===== src/rtl/seq_mul_pkg.sv =====
// Shared types and constants for the sequential shift-add multiplier.
package seq_mul_pkg;

  typedef enum logic [1:0] {
    StIdle,
    StRun,
    StDone
  } state_e;

  // Width of the shared carry-lookahead adder and of the product accumulator.
  localparam int unsigned ACC_W = 16;

  // Width of a step counter that has to count 0 .. w-1.
  function automatic int unsigned cnt_width(input int unsigned w);
    return (w > 1) ? $clog2(w) : 1;
  endfunction

endpackage


===== src/rtl/if_cla_adder.sv =====
// Operand/result bundle for the shared carry-lookahead adder.
interface if_cla_adder #(
  parameter int unsigned W = 16
);
  logic [W-1:0] in1;
  logic [W-1:0] in2;
  logic         czero;
  logic [W-1:0] sum;
  logic         cout;

  modport master (output in1, output in2, output czero, input sum, input cout);
  modport slave  (input in1, input in2, input czero, output sum, output cout);
endinterface


===== src/rtl/if_multiplier.sv =====
// Multiplier-side signal set: operand handshake in, product handshake out.
interface if_multiplier #(
  parameter int unsigned WIDTH = 8
);
  logic               in_valid;
  logic               in_ready;
  logic [WIDTH-1:0]   in1;
  logic [WIDTH-1:0]   in2;
  logic               out_valid;
  logic               out_ready;
  logic [2*WIDTH:0]   out;
  logic               overflow;
  logic               busy;

  modport master (
    output in_valid, output in1, output in2, output out_ready,
    input in_ready, input out_valid, input out, input overflow, input busy
  );
  modport slave (
    input in_valid, input in1, input in2, input out_ready,
    output in_ready, output out_valid, output out, output overflow, output busy
  );
endinterface


===== src/rtl/f_cla_16.sv =====
// 16-bit adder built from four 4-bit carry-lookahead groups.
module f_cla_16 (
  if_cla_adder.slave cla
);
  localparam int unsigned NumGroups = 4;
  localparam int unsigned GroupW    = 4;

  logic [15:0]          gen;
  logic [15:0]          prop;
  logic [15:0]          carry;
  logic [NumGroups-1:0] grp_gen;
  logic [NumGroups-1:0] grp_prop;
  logic [NumGroups:0]   grp_carry;

  // Bit and group generate/propagate, group carries, then in-group carries and sum.
  always_comb begin
    gen       = cla.in1 & cla.in2;
    prop      = cla.in1 ^ cla.in2;
    grp_gen   = '0;
    grp_prop  = '1;
    carry     = '0;
    grp_carry = '0;
    for (int j = 0; j < NumGroups; j++) begin
      for (int i = 0; i < GroupW; i++) begin
        grp_gen[j]  = gen[GroupW*j+i] | (prop[GroupW*j+i] & grp_gen[j]);
        grp_prop[j] = grp_prop[j] & prop[GroupW*j+i];
      end
    end
    grp_carry[0] = cla.czero;
    for (int j = 0; j < NumGroups; j++) begin
      grp_carry[j+1] = grp_gen[j] | (grp_prop[j] & grp_carry[j]);
    end
    for (int j = 0; j < NumGroups; j++) begin
      carry[GroupW*j] = grp_carry[j];
      for (int i = 0; i < GroupW - 1; i++) begin
        carry[GroupW*j+i+1] = gen[GroupW*j+i] | (prop[GroupW*j+i] & carry[GroupW*j+i]);
      end
    end
  end

  assign cla.sum  = prop ^ carry;
  assign cla.cout = grp_carry[NumGroups];

endmodule


===== src/rtl/seq_shift_add_mul.sv =====
// Iterative unsigned shift-add multiplier sharing one 16-bit CLA across its steps.
module seq_shift_add_mul
  import seq_mul_pkg::*;
#(
  parameter int unsigned WIDTH = 8
) (
  input  logic         clk,
  input  logic         rst,
  if_multiplier.slave  mul_side
);

  localparam int unsigned CntW = cnt_width(WIDTH);

  if (2 * WIDTH != ACC_W) begin : g_bad_width
    $error("seq_shift_add_mul: 2*WIDTH must equal the 16-bit adder width");
  end

  state_e             state_q, state_d;
  logic [2*WIDTH-1:0] acc_q, acc_d;
  logic [2*WIDTH-1:0] mcand_q, mcand_d;
  logic [WIDTH-1:0]   mplier_q, mplier_d;
  logic [CntW-1:0]    cnt_q, cnt_d;
  logic               ovf_q, ovf_d;
  logic [2*WIDTH:0]   out_q, out_d;
  logic               overflow_q, overflow_d;

  if_cla_adder #(.W(ACC_W)) cla_if ();

  f_cla_16 u_cla (
    .cla (cla_if)
  );

  assign cla_if.in1   = acc_q;
  assign cla_if.in2   = mcand_q;
  assign cla_if.czero = 1'b0;

  // Next-state and datapath update for the accept / shift-add / hold sequence.
  always_comb begin
    state_d    = state_q;
    acc_d      = acc_q;
    mcand_d    = mcand_q;
    mplier_d   = mplier_q;
    cnt_d      = cnt_q;
    ovf_d      = ovf_q;
    out_d      = out_q;
    overflow_d = overflow_q;
    unique case (state_q)
      StIdle: begin
        if (mul_side.in_valid) begin
          acc_d    = '0;
          mcand_d  = {{WIDTH{1'b0}}, mul_side.in1};
          mplier_d = mul_side.in2;
          cnt_d    = '0;
          ovf_d    = 1'b0;
          state_d  = StRun;
        end
      end
      StRun: begin
        if (mplier_q[0]) begin
          acc_d = cla_if.sum;
          ovf_d = ovf_q | cla_if.cout;
        end
        mcand_d  = mcand_q << 1;
        mplier_d = mplier_q >> 1;
        cnt_d    = cnt_q + 1'b1;
        // Stop early once no multiplier bits remain to be consumed.
        if ((mplier_q >> 1) == '0 || cnt_q == CntW'(WIDTH - 1)) begin
          state_d    = StDone;
          out_d      = {1'b0, acc_d};
          overflow_d = ovf_d;
        end
      end
      StDone: begin
        if (mul_side.out_ready) begin
          state_d = StIdle;
        end
      end
      default: state_d = StIdle;
    endcase
  end

  // State and datapath registers with synchronous reset.
  always_ff @(posedge clk) begin
    if (rst) begin
      state_q    <= StIdle;
      acc_q      <= '0;
      mcand_q    <= '0;
      mplier_q   <= '0;
      cnt_q      <= '0;
      ovf_q      <= 1'b0;
      out_q      <= '0;
      overflow_q <= 1'b0;
    end else begin
      state_q    <= state_d;
      acc_q      <= acc_d;
      mcand_q    <= mcand_d;
      mplier_q   <= mplier_d;
      cnt_q      <= cnt_d;
      ovf_q      <= ovf_d;
      out_q      <= out_d;
      overflow_q <= overflow_d;
    end
  end

  assign mul_side.in_ready  = (state_q == StIdle) && !rst;
  assign mul_side.out_valid = (state_q == StDone);
  assign mul_side.busy      = (state_q != StIdle);
  assign mul_side.out       = out_q;
  assign mul_side.overflow  = overflow_q;

endmodule


===== src/flat_wrapper.sv =====
// flat-port wrapper written by rule: the top's interface ports become plain ports
module seq_shift_add_mul_flat import seq_mul_pkg::*;
#(
  parameter int unsigned WIDTH = 8
)
  (clk, rst, mul_side_in_valid, mul_side_in1, mul_side_in2, mul_side_out_ready, mul_side_in_ready, mul_side_out_valid, mul_side_out, mul_side_overflow, mul_side_busy);
  if_multiplier #(.WIDTH(WIDTH)) mul_side_i ();
  input  logic clk;
  input  logic rst;
  input wire logic [$bits(mul_side_i.in_valid)-1:0] mul_side_in_valid;
  input wire logic [$bits(mul_side_i.in1)-1:0] mul_side_in1;
  input wire logic [$bits(mul_side_i.in2)-1:0] mul_side_in2;
  input wire logic [$bits(mul_side_i.out_ready)-1:0] mul_side_out_ready;
  output wire logic [$bits(mul_side_i.in_ready)-1:0] mul_side_in_ready;
  output wire logic [$bits(mul_side_i.out_valid)-1:0] mul_side_out_valid;
  output wire logic [$bits(mul_side_i.out)-1:0] mul_side_out;
  output wire logic [$bits(mul_side_i.overflow)-1:0] mul_side_overflow;
  output wire logic [$bits(mul_side_i.busy)-1:0] mul_side_busy;
  assign mul_side_i.in_valid = mul_side_in_valid;
  assign mul_side_i.in1 = mul_side_in1;
  assign mul_side_i.in2 = mul_side_in2;
  assign mul_side_i.out_ready = mul_side_out_ready;
  assign mul_side_in_ready = mul_side_i.in_ready;
  assign mul_side_out_valid = mul_side_i.out_valid;
  assign mul_side_out = mul_side_i.out;
  assign mul_side_overflow = mul_side_i.overflow;
  assign mul_side_busy = mul_side_i.busy;
  seq_shift_add_mul #(.WIDTH(WIDTH)) u_core (.clk(clk), .rst(rst), .mul_side(mul_side_i));
endmodule

===== config.mk =====
export PLATFORM = ihp-sg13g2
export DESIGN_NAME = seq_shift_add_mul_flat
export DESIGN_NICKNAME = d
export VERILOG_FILES = /design/src/rtl/seq_mul_pkg.sv /design/src/rtl/if_cla_adder.sv /design/src/rtl/if_multiplier.sv /design/src/rtl/f_cla_16.sv /design/src/rtl/seq_shift_add_mul.sv /design/src/flat_wrapper.sv
export SDC_FILE = /design/constraint.sdc
export NUM_CORES = 1
export LEC_CHECK = 0
export BUFFER_PORTS_ARGS = -buffer_cell sg13g2_buf_2
export CORE_AREA = 24 24 149 152
export CTS_CLUSTER_DIAMETER = 30
export DETAILED_ROUTE_END_ITERATION = 12
export DIE_AREA = 0 0 173 176
export GPL_TIMING_DRIVEN = 0
export HOLD_SLACK_MARGIN = 0.02
export PLACE_DENSITY_LB_ADDON = 0.3
export SLEW_MARGIN = 20
export SYNTH_ARGS = -nofsm -noshare
export SYNTH_HDL_FRONTEND = slang
export SYNTH_SLANG_ARGS = --single-unit

===== constraint.sdc =====
create_clock -name clk -period 2.15 [get_ports clk]
set_input_delay 0.43 -clock clk [delete_from_list [all_inputs] [get_ports clk]]
set_output_delay 0.43 -clock clk [all_outputs]
set_load 0.02 [all_outputs]

==> results of run 1 <==
==> layout make-up <==
class                      instances  area, um^2
buffer                            52         423
clock buffer                      17         392
clock inverter                     1        5.44
fill                             930        6980
inverter                           9        49.0
multi-input combinational        384        3600
sequential                        63        3090
tie                               64         464
timing repair buffer              69         570
==> worst max-delay path, cell delays in order (launching register included) <==
cell      delay, ns
dfrbpq_1       0.26
nor2_2         0.07
o21ai_1        0.23
a21oi_2        0.17
a21oi_2        0.16
nand4_1        0.17
nand3b_1       0.08
buf_4          0.11
a21o_1         0.10
nand3_1        0.17
or4_1          0.21
nand3_1        0.04
==> synthesized netlist by cell type <==
cell type / n / area [um^2]
a21oi_2: 5 / 72.6
nand4_1: 9 / 98.0
buf_4: 3 / 43.5
buf_1: 44 / 319
nor2_1: 79 / 573
and3_1: 1 / 12.7
tiehi: 1 / 7.26
or4_1: 4 / 58.1
nand2b_1: 7 / 63.5
nor3_2: 1 / 16.3
a221oi_1: 6 / 87.1
a22oi_1: 24 / 260
or2_1: 10 / 90.7
a21oi_1: 54 / 490
o21ai_1: 19 / 172
xnor2_1: 12 / 174
nand3_1: 27 / 245
nor3_1: 14 / 127
or3_1: 4 / 50.8
inv_1: 9 / 49.0
nand3b_1: 6 / 76.2
xor2_1: 7 / 102
mux2_2: 1 / 20.0
nand2_1: 57 / 414
buf_2: 4 / 36.3
nor2_2: 3 / 32.7
buf_8: 1 / 23.6
nor4_1: 8 / 87.1
mux2_1: 1 / 18.1
and2_1: 10 / 90.7
a21o_1: 7 / 88.9
nor2b_1: 6 / 54.4
and4_1: 1 / 14.5
nand2_2: 1 / 10.9
tielo: 1 / 7.26
dfrbpq_1: 63 / 3090
==> path summary, 6_finish.rpt <==
kind / from / cells after the start / slack, ns / end
worst max-delay path: u_core.acc_q[1] / 11 / 0.25 / u_core.acc_q[13]
worst min-delay path: mul_side_in2[7] / 3 / 0.28 / u_core.mplier_q[7]
worst max register to register: u_core.acc_q[1] / 11 / 0.25 / u_core.acc_q[13]
worst min register to register: u_core.mul_side.out[1] / 2 / 0.30 / u_core.mul_side.out[1]
==> state kept, by name, summed over array words and instances (netlist names) <==
register and cells:
u_core.acc_q 16, u_core.cla_if.in2 16, u_core.cnt_q 3, u_core.mplier_q 8, u_core.mul_side.out 16, u_core.mul_side.overflow 1, u_core.ovf_q 1, u_core.state_q 2
==> layout by cell type, fill, tap and decap left out, types with 7 or more instances in the layout <==
cell type   n
a21o_1      7
a21oi_1    54
a22oi_1    24
and2_1     10
buf_1      75
buf_2      42
buf_8      17
dfrbpq_1   63
inv_1      10
nand2_1    57
nand2b_1    7
nand3_1    27
nand4_1     9
nor2_1     79
nor3_1     14
nor4_1      8
o21ai_1    19
or2_1      10
tiehi      63
xnor2_1    12
xor2_1      7
==> where the power goes <==
group / internal (mW) / switching (mW)
clock network: 0.560 / 0.328
logic: 0.118 / 0.243
registers: 1.66 / 0.0256
==> cells by family (layout without fill, tap and decap cells) <==
group,after synthesis,count (layout),share of synthesized area [%]
compound gates,115,115,16.3
xor+xnor,19,19,3.84
buf+inv,61,148,6.58
flops,63,63,43.0
mux,2,2,0.531
other cells,2,64,0.202
simple gates,248,248,29.5
==> metal layers <==
metal   GRT usage [%]  part of all wire [%]  vias up
Metal1              -                     -     2034
Metal2           18.0                    51     1790
Metal3           11.4                    43      132
Metal4          0.395                   5.5        5
Metal5              0                  0.31        -
==> results.toml, run 1 <==
[sta]
worst_slack_ns = 0.252
fanout_violations = 1
grt_setup_unrepaired = "no"
relSlewSlack_pct = 89.8
max_freq_mhz = 527
worstMarginPinSlew_ns = 0.256
period_minus_slack_ns = 1.90
hold_viol_final = 0
finalSetupViolations = 0
fin_crit_sh_pct = 88.3
holdWs_ns = 0.285
finClkSkew_ns = 0.00387
fin_tns_setup_ns = 0
finalMaxSlewViolations = 0

[final_layout]
areaGrowthSynthToFinish_pct = 19.8
drive_gt1_share_pct = 11.2
fin_area_um2 = 8590
final_cells = 659
nets = 680
antenna_cells = 0
postLayoutCoreUtil_pct = 55.2

[setup_path]
arrival_ns = 2.11
crit_fanout = 5
worstPathRequired_ns = 2.36
critPathKind = "flip-flop to flip-flop"
cp-end-kind = "flip-flop"
start_kind = "flip-flop"

[clock_network]
cts.repair.resized = 0
cts.sinks = 63
cts_setup_buffers = 0
cts_tree = "done"
clk_latency_ns = 0.33
clkSlewWorstSetupHoldPaths_ns = 0.03
cts_hold_buf = 0
clockBufferDepth = 2
cts_buffers = 17
htreeDepth = 4
root_buffer = "buf_4"

[detailed_routing]
wl_per_cell_um = 24.7
vias_per_cell = 6.01
via_count = 3961
wl_metal2_um = 8240
drt_iter0_drc = 215
drcViolationCount = 0
wirelength_um = 16200
wl_metal4_um = 890
wl_metal3_um = 7060
dr.pass1.iters = 4
ant_nets = 0

[synth]
ys_ff_latch = 63
syn-instance-count = 510
yosys_warnings = 1
netlist_area_um2 = 7170
seq_area_frac_synth_pct = 43.0
ys_types = 36
syn_avg_cell_area_um2 = 14.1

[power]
total_power_mw = 2.94
p_per_area_nw_per_um2 = 342
leakagePower_nw = 466
ir_drop_mv = 10.5

[placement]
place_congestion = 0.490
numPortBuffers = 38
hpwl_um = 12700
pre_cts_slack_ns = 0.291
dp.cells = 641
place_area_um2 = 8190

[die]
fp.dieArea_um2 = 30400
dieWidth_um = 173
std_cell_rows = 33
fp.dieH_um = 176
num_tap_cells = 0
start_util_pct = 46.1
ios = 41
coreArea_um2 = 15600

[job]
max_cap_violations = 0

[outcome]
status = "finished with violations"
violations = "fanout limit"

[grt]
gr-usage-all-layers_pct = 7.25
grt_start_max_net_pins = 17
grt_pass1_wl_um = 25300
grt_overflow = 0
grt_antenna_before_repair = 0
grt_pass1_vias = 3876

[hold_path]
hold_class = "input pin to flip-flop"
Note: power is estimated with default switching activity, not from simulation.
==> inputs of run 2 (changes only) <==
ABC_AREA = 1   (was not set)
CORE_AREA = 24 24 141 144   (was 24 24 149 152)
DIE_AREA = 0 0 165 168   (was 0 0 173 176)
==> results.toml, run 2 <==
[synth]
yosysTopAreaCell = "dfrbpq_1"
seq_area_frac_synth_pct = 49.3
ys_ff_latch = 63
ys_top_cells_by_count = "a21oi_1, dfrbpq_1, nand2_1"
yosysMostFrequentCell = "a21oi_1"
yosys_warnings = 1
synth_area_leaders = "dfrbpq_1, a21oi_1, nand2_1, o21ai_1, nor2_1"
yosys.area.top_type_share_pct = 49.3
syn-instance-count = 420
syn_avg_cell_area_um2 = 14.9
netlist_area_um2 = 6270
synth_ff_type = "dfrbpq_1"
ys_types = 27

[final_layout]
areaGrowthSynthToFinish_pct = 22.0
nets = 584
final_common_cell = "a21oi_1"
mostFrequentLayoutCells = "a21oi_1, tiehi, dfrbpq_1"
multi_input_area_um2 = 2840
drive_gt1_share_pct = 14.6
final_cells = 563
antenna_cells = 0
fillCellCount = 781
regArea_um2 = 3090

[power]
ir_drop_mv = 6.42
leakagePower_nw = 413
p_per_area_nw_per_um2 = 484
total_power_mw = 3.70

[die]
num_tap_cells = 0
dieWidth_um = 165
coreArea_um2 = 13700
start_util_pct = 45.8
fp.dieH_um = 168
fp.dieArea_um2 = 27700
std_cell_rows = 31
ios = 41

[hold_path]
hold_path_end = "u_core.cla_if.in2[0]"
hold_class = "input pin to flip-flop"
hold_start = "mul_side_in1[0]"
hold_depth = 3

[job]
max_cap_violations = 0

[outcome]
violations = "fanout limit"
status = "finished with violations"

[placement]
hpwl_um = 10400
dp.cells = 543
numPortBuffers = 38
place_congestion = 0.519

[detailed_routing]
dr.pass1.iters = 4
vias_per_cell = 5.64
wl_metal2_um = 6790
via_count = 3176
wl_metal3_um = 5710
ant_nets = 0
wl_metal4_um = 526
drt_iter0_drc = 230
drcViolationCount = 0
wirelength_um = 13000
wl_per_cell_um = 23.1

[sta]
worstMarginPinSlew_ns = 0.225
grt_setup_unrepaired = "no"
fin_crit_sh_pct = 91.6
fanout_violations = 1
hold_viol_final = 0
finalMaxSlewViolations = 0
finClkSkew_ns = 0.00253
fin_tns_setup_ns = 0
period_minus_slack_ns = 1.97
max_freq_mhz = 508
relSlewSlack_pct = 91.0
finalSetupViolations = 0

[setup_path]
ff2ff_path_depth = 26
rrSetupSlack_ns = 0.18
regToRegStartpoint = "u_core.cla_if.in2[0]"
start_kind = "flip-flop"
arrival_ns = 2.17
worstPathRequired_ns = 2.35
r2r-end = "u_core.mul_side.out[15]"
critPathKind = "flip-flop to flip-flop"
crit_fanout = 4
cp-end-kind = "flip-flop"

[clock_network]
clockBufferDepth = 2
cts.sinks = 63
root_buffer = "buf_4"
clk_latency_ns = 0.33
cts_tree = "done"
cts_buffers = 17
clkSlewWorstSetupHoldPaths_ns = 0.03
htreeDepth = 4

[grt]
grt_start_max_net_pins = 17
grt_antenna_before_repair = 0
gr-usage-all-layers_pct = 6.75
grt_pass1_vias = 3181
grt_overflow = 0
grt_pass1_wl_um = 20900
-- run 2: changes by cell type after synthesis, moves of 13 or more --
cell | previous run | this run
a21oi_1 | 54 | 71
nand3_1 | 27 | 9
buf_1 | 44 | 21
o21ai_1 | 19 | 43
nand2_2 | 1 | 17
nor2_1 | 79 | 27
nor2b_1 | 6 | 19
-- run 2: through the flow --
step           util, %  hold WS [ns]  setup slack, ns  instance area, um^2
4_1_cts           55.8         0.279            0.141                 7620
2_1_floorplan        -         0.279            0.456                 6720
5_1_grt           55.9         0.266          0.00191                 7650
6_report          55.9         0.291            0.180                 7650
3_5_place_dp      52.9         0.298            0.158                 7230
3_3_place_gp      51.7         0.287            0.222                 7060
-- run 2: worst max-delay path: stages (launching register included) --
cell      delay [ns]
dfrbpq_2        0.21
nand2_2         0.07
o21ai_1         0.14
nand2_1         0.10
nand2_2         0.06
nand2_2         0.05
nand2_2         0.05
nand2_2         0.05
nand2_2         0.05
nand2_2         0.06
nand2_2         0.05
nand2_2         0.05
nand2_2         0.05
nand2_2         0.05
nand2_2         0.05
nand3_1         0.10
nand2_2         0.06
nand2_2         0.06
nand2_2         0.05
nand2_2         0.05
nand2_2         0.04
nand2_1         0.08
nand2_1         0.05
nand2_1         0.05
nand3_1         0.05
nand2_1         0.08
a21oi_1         0.08
-- run 2: worst max-delay path by stage --
stage	to	startpoint	cells past startpoint	slack, ns
6_report	u_core.mul_side.out[15]	u_core.cla_if.in2[0]	26	0.18
5_1_grt	u_core.mul_side.out[15]	u_core.cla_if.in2[0]	25	0.002
4_1_cts	u_core.acc_q[14]	u_core.cla_if.in2[0]	25	0.14
3_5_place_dp	u_core.acc_q[14]	u_core.cla_if.in2[0]	25	0.16
3_3_place_gp	u_core.acc_q[14]	u_core.cla_if.in2[0]	25	0.22
2_1_floorplan	u_core.acc_q[14]	u_core.cla_if.in2[0]	25	0.46
-- run 2: cell type report --
cell class                      count  share of cell area, %
Multi-Input combinational cell    309                   37.1
Sequential cell                    63                   40.4
Timing Repair Buffer               63                   6.88
Tie cell                           64                   6.07
Inverter                           20                   1.42
Clock inverter                      1                 0.0712
Clock buffer                       17                   5.13
Buffer                             26                   2.92
-- run 2: timing repair --
action                                  CTS  global route
gates resized for setup                   0             2
setup buffers                             0             1
endpoints found under the setup margin    0             4
hold endpoints to repair                  0             0
hold buffers                              0             0
-- run 2: power by group --
group          internal, mW  total (mW)  switching, mW
Combinational         0.313       0.857          0.543
Sequential             1.86        1.95         0.0986
Clock                 0.561       0.893          0.332
-- run 2: layer usage --
metal | part of all wire, % | GRT usage (%)
Metal5 | 0 | 0
Metal3 | 44 | 10.5
Metal2 | 52 | 17.2
Metal4 | 4.0 | 0
-- run 2: logic make-up (layout without fill, tap and decap cells) --
kind of cell	count (synthesis)	count (layout)	share of synthesized area, %
xor gates and xnor gates	20	20	4.63
other	2	64	0.232
AOI/OAI and AO/OA	129	129	19.2
DFF	63	63	49.3
buffers and inverters	46	127	5.30
and+or+nand+nor	160	160	21.4
==> inputs of run 3 (changes only) <==
CORE_AREA = 24 24 146 149   (was 24 24 141 144)
DIE_AREA = 0 0 170 173   (was 0 0 165 168)
SYNTH_HIERARCHICAL = 1   (was not set)
clock period = 2.3 ns   (was 2.15 ns; I/O delays follow)
==> results.toml, run 3 <==
[outcome]
status = "finished with violations"
violations = "fanout limit"

[grt]
grt_overflow = 0
gr-usage-all-layers_pct = 6.44
grt_pass1_wl_um = 21600
grt_start_max_net_pins = 17
grt_antenna_before_repair = 0
grt_pass1_vias = 3468

[synth]
ys_top_cells_by_count = "nand2_1, dfrbpq_1, nand2b_1, o21ai_1, a21oi_1"
synth_comb_area_leader = "simple AND/OR/NAND/NOR gates"
synthSimpleGateAreaFrac_pct = 30.1
yosys_warnings = 5
yosys.area.top_type_share_pct = 45.6
seq_area_frac_synth_pct = 45.6
synthMuxAreaShare_pct = 0
synth_compound_area_share_pct = 13.2
syn_avg_cell_area_um2 = 14.6
netlist_area_um2 = 6770
synth_area_leaders = "dfrbpq_1, nand2_1, nand2b_1, o21ai_1, a21oi_1"
syn-instance-count = 463
synth-xor-area-share_pct = 5.79
yosysMostFrequentCell = "nand2_1"
ys_types = 26
yosysTopAreaCell = "dfrbpq_1"
synth_ff_type = "dfrbpq_1"
ys_ff_latch = 63

[final_layout]
final_common_cell = "nand2_1"
nets = 630
multi_input_area_um2 = 3330
drive_gt1_share_pct = 20.4
postLayoutCoreUtil_pct = 55.5
antenna_cells = 0
mostFrequentLayoutCells = "nand2_1, tiehi, dfrbpq_1"
areaGrowthSynthToFinish_pct = 20.7
regArea_um2 = 3090
fillCellCount = 840

[job]
max_cap_violations = 0

[setup_path]
critical_path.startpoint = "u_core/acc_q[1]"
ff2ff_path_depth = 28
path_delay_family = "simple AND/OR/NAND/NOR gates"
cpMostUsedCell = "nand2_2"
crit_cells = 28
cp-endpoint = "u_core/mul_side.out[15]"
arrival_ns = 2.30
worstPathRequired_ns = 2.52
start_kind = "flip-flop"
max_stage_delay_ns = 0.22
cp.buffers_inverters = 0
slowest_stage = "dfrbpq_1"
regToRegStartpoint = "u_core/acc_q[1]"
rrSetupSlack_ns = 0.21
critPathKind = "flip-flop to flip-flop"
crit_fanout = 4
cp-end-kind = "flip-flop"
r2r-end = "u_core/mul_side.out[15]"

[detailed_routing]
via_count = 3338
ant_nets = 0
wirelength_um = 13400
drcViolationCount = 0
drt_iter0_drc = 198
wl_per_cell_um = 22.0
dr.pass1.iters = 5
vias_per_cell = 5.48

[clock_network]
clkSlewWorstSetupHoldPaths_ns = 0.03
cts_tree = "done"
clk_latency_ns = 0.33
htreeDepth = 4
cts_buffers = 17
root_buffer = "buf_4"
cts.sinks = 63
clockBufferDepth = 2

[sta]
fin_crit_sh_pct = 90.7
relSlewSlack_pct = 90.2
hold_viol_final = 0
finClkSkew_ns = 0.00313
finalMaxSlewViolations = 0
fanout_violations = 1
period_minus_slack_ns = 2.09
worstMarginPinSlew_ns = 0.245
max_freq_mhz = 480
holdWs_ns = 0.302
finalSetupViolations = 0

[placement]
place_congestion = 0.504
numPortBuffers = 38
hpwl_um = 10500

[power]
leakagePower_nw = 451
ir_drop_mv = 8.64
p_per_area_nw_per_um2 = 350

[die]
start_util_pct = 45.9
ios = 41
dieWidth_um = 170
coreArea_um2 = 14700
std_cell_rows = 32
num_tap_cells = 0
fp.dieArea_um2 = 29400
fp.dieH_um = 173

[hold_path]
hold_class = "flip-flop to flip-flop"
## run 3: cell count changes after synthesis, sizes merged, moves of 2 or more
cell    before  now
nand2b      18   52
a21oi       71   43
nand2       76   96
nand3        9   24
xor2        10   21
nor2b       19   25
xnor2       10    6
a22oi       13   10
inv         20   23
nor2        28   25
or2          2    0
## run 3: tightest hold or removal path, cell delays in order (launching register included)
cell and delay [ns]:
dfrbpq_1 0.17, inv_2 0.04, a21oi_1 0.05
## run 3: power by group
group | internal, mW | switching, mW
clock network | 0.524 | 0.306
logic | 0.172 | 0.251
registers | 1.58 | 0.0342
total | 2.27 | 0.591
## run 3: how the worst min path moves through the flow
| stage | to | cells past startpoint | slack, ns | startpoint |
|---|---|---|---|---|
| after floorplan | u_core/mplier_q[6] | 2 | 0.28 | u_core/mplier_q[6] |
| after global placement | u_core/mplier_q[1] | 2 | 0.29 | u_core/mplier_q[1] |
| after detailed placement | u_core/mplier_q[2] | 2 | 0.29 | u_core/mplier_q[2] |
| after CTS | u_core/mplier_q[1] | 2 | 0.30 | u_core/mplier_q[1] |
| after global routing | u_core/mplier_q[2] | 2 | 0.32 | u_core/mplier_q[2] |
| final | u_core/mplier_q[1] | 2 | 0.30 | u_core/mplier_q[1] |
## run 3: routing by layer
metal / track usage [%] / wire (um) / share of wire (%)
Metal5: 0 / 0 / 0
Metal4: 0.254 / 725 / 5.4
Metal3: 10.3 / 5910 / 44
Metal2: 15.8 / 6740 / 50
## run 3: logic make-up (layout without fill, tap and decap cells)
group                  Yosys count  in the layout
buffers and inverters           48            131
other                            2             65
XOR/XNOR                        27             27
flip-flops                      63             63
AND/OR/NAND/NOR                227            227
AO/OA/AOI/OAI                   96             96
## run 3: stage by stage
step | instance area [um^2] | setup WS [ns] | power (mW) | setup TNS (ns) | instances
detailed placement | 7760 | 0.151 | 2.04 | 0 | 589
CTS | 8160 | 0.129 | 2.88 | 0 | 607
finish | 8180 | 0.215 | 2.86 | 0 | 609
global route | 8180 | -0.00359 | 2.99 | -0.00359 | 609
global placement | 7580 | 0.247 | 2.01 | 0 | 564
floorplan | 7230 | 0.483 | 1.91 | 0 | 526
## run 3: timing repair
action                                  in CTS  in global routing
resized for setup                            0                  4
endpoints found under the hold margin        0                  0
hold buffers                                 0                  0
setup buffers                                0                  2
endpoints found under the setup margin       0                  4
## run 3: area by class of cell
class / count / share of cell area [%]
clock buffer: 17 / 4.79
clock inverter: 1 / 0.0665
tie: 65 / 5.77
multi-input combinational: 350 / 40.7
buffer: 25 / 2.57
timing repair buffer: 65 / 6.61
sequential: 63 / 37.8
inverter: 23 / 1.69
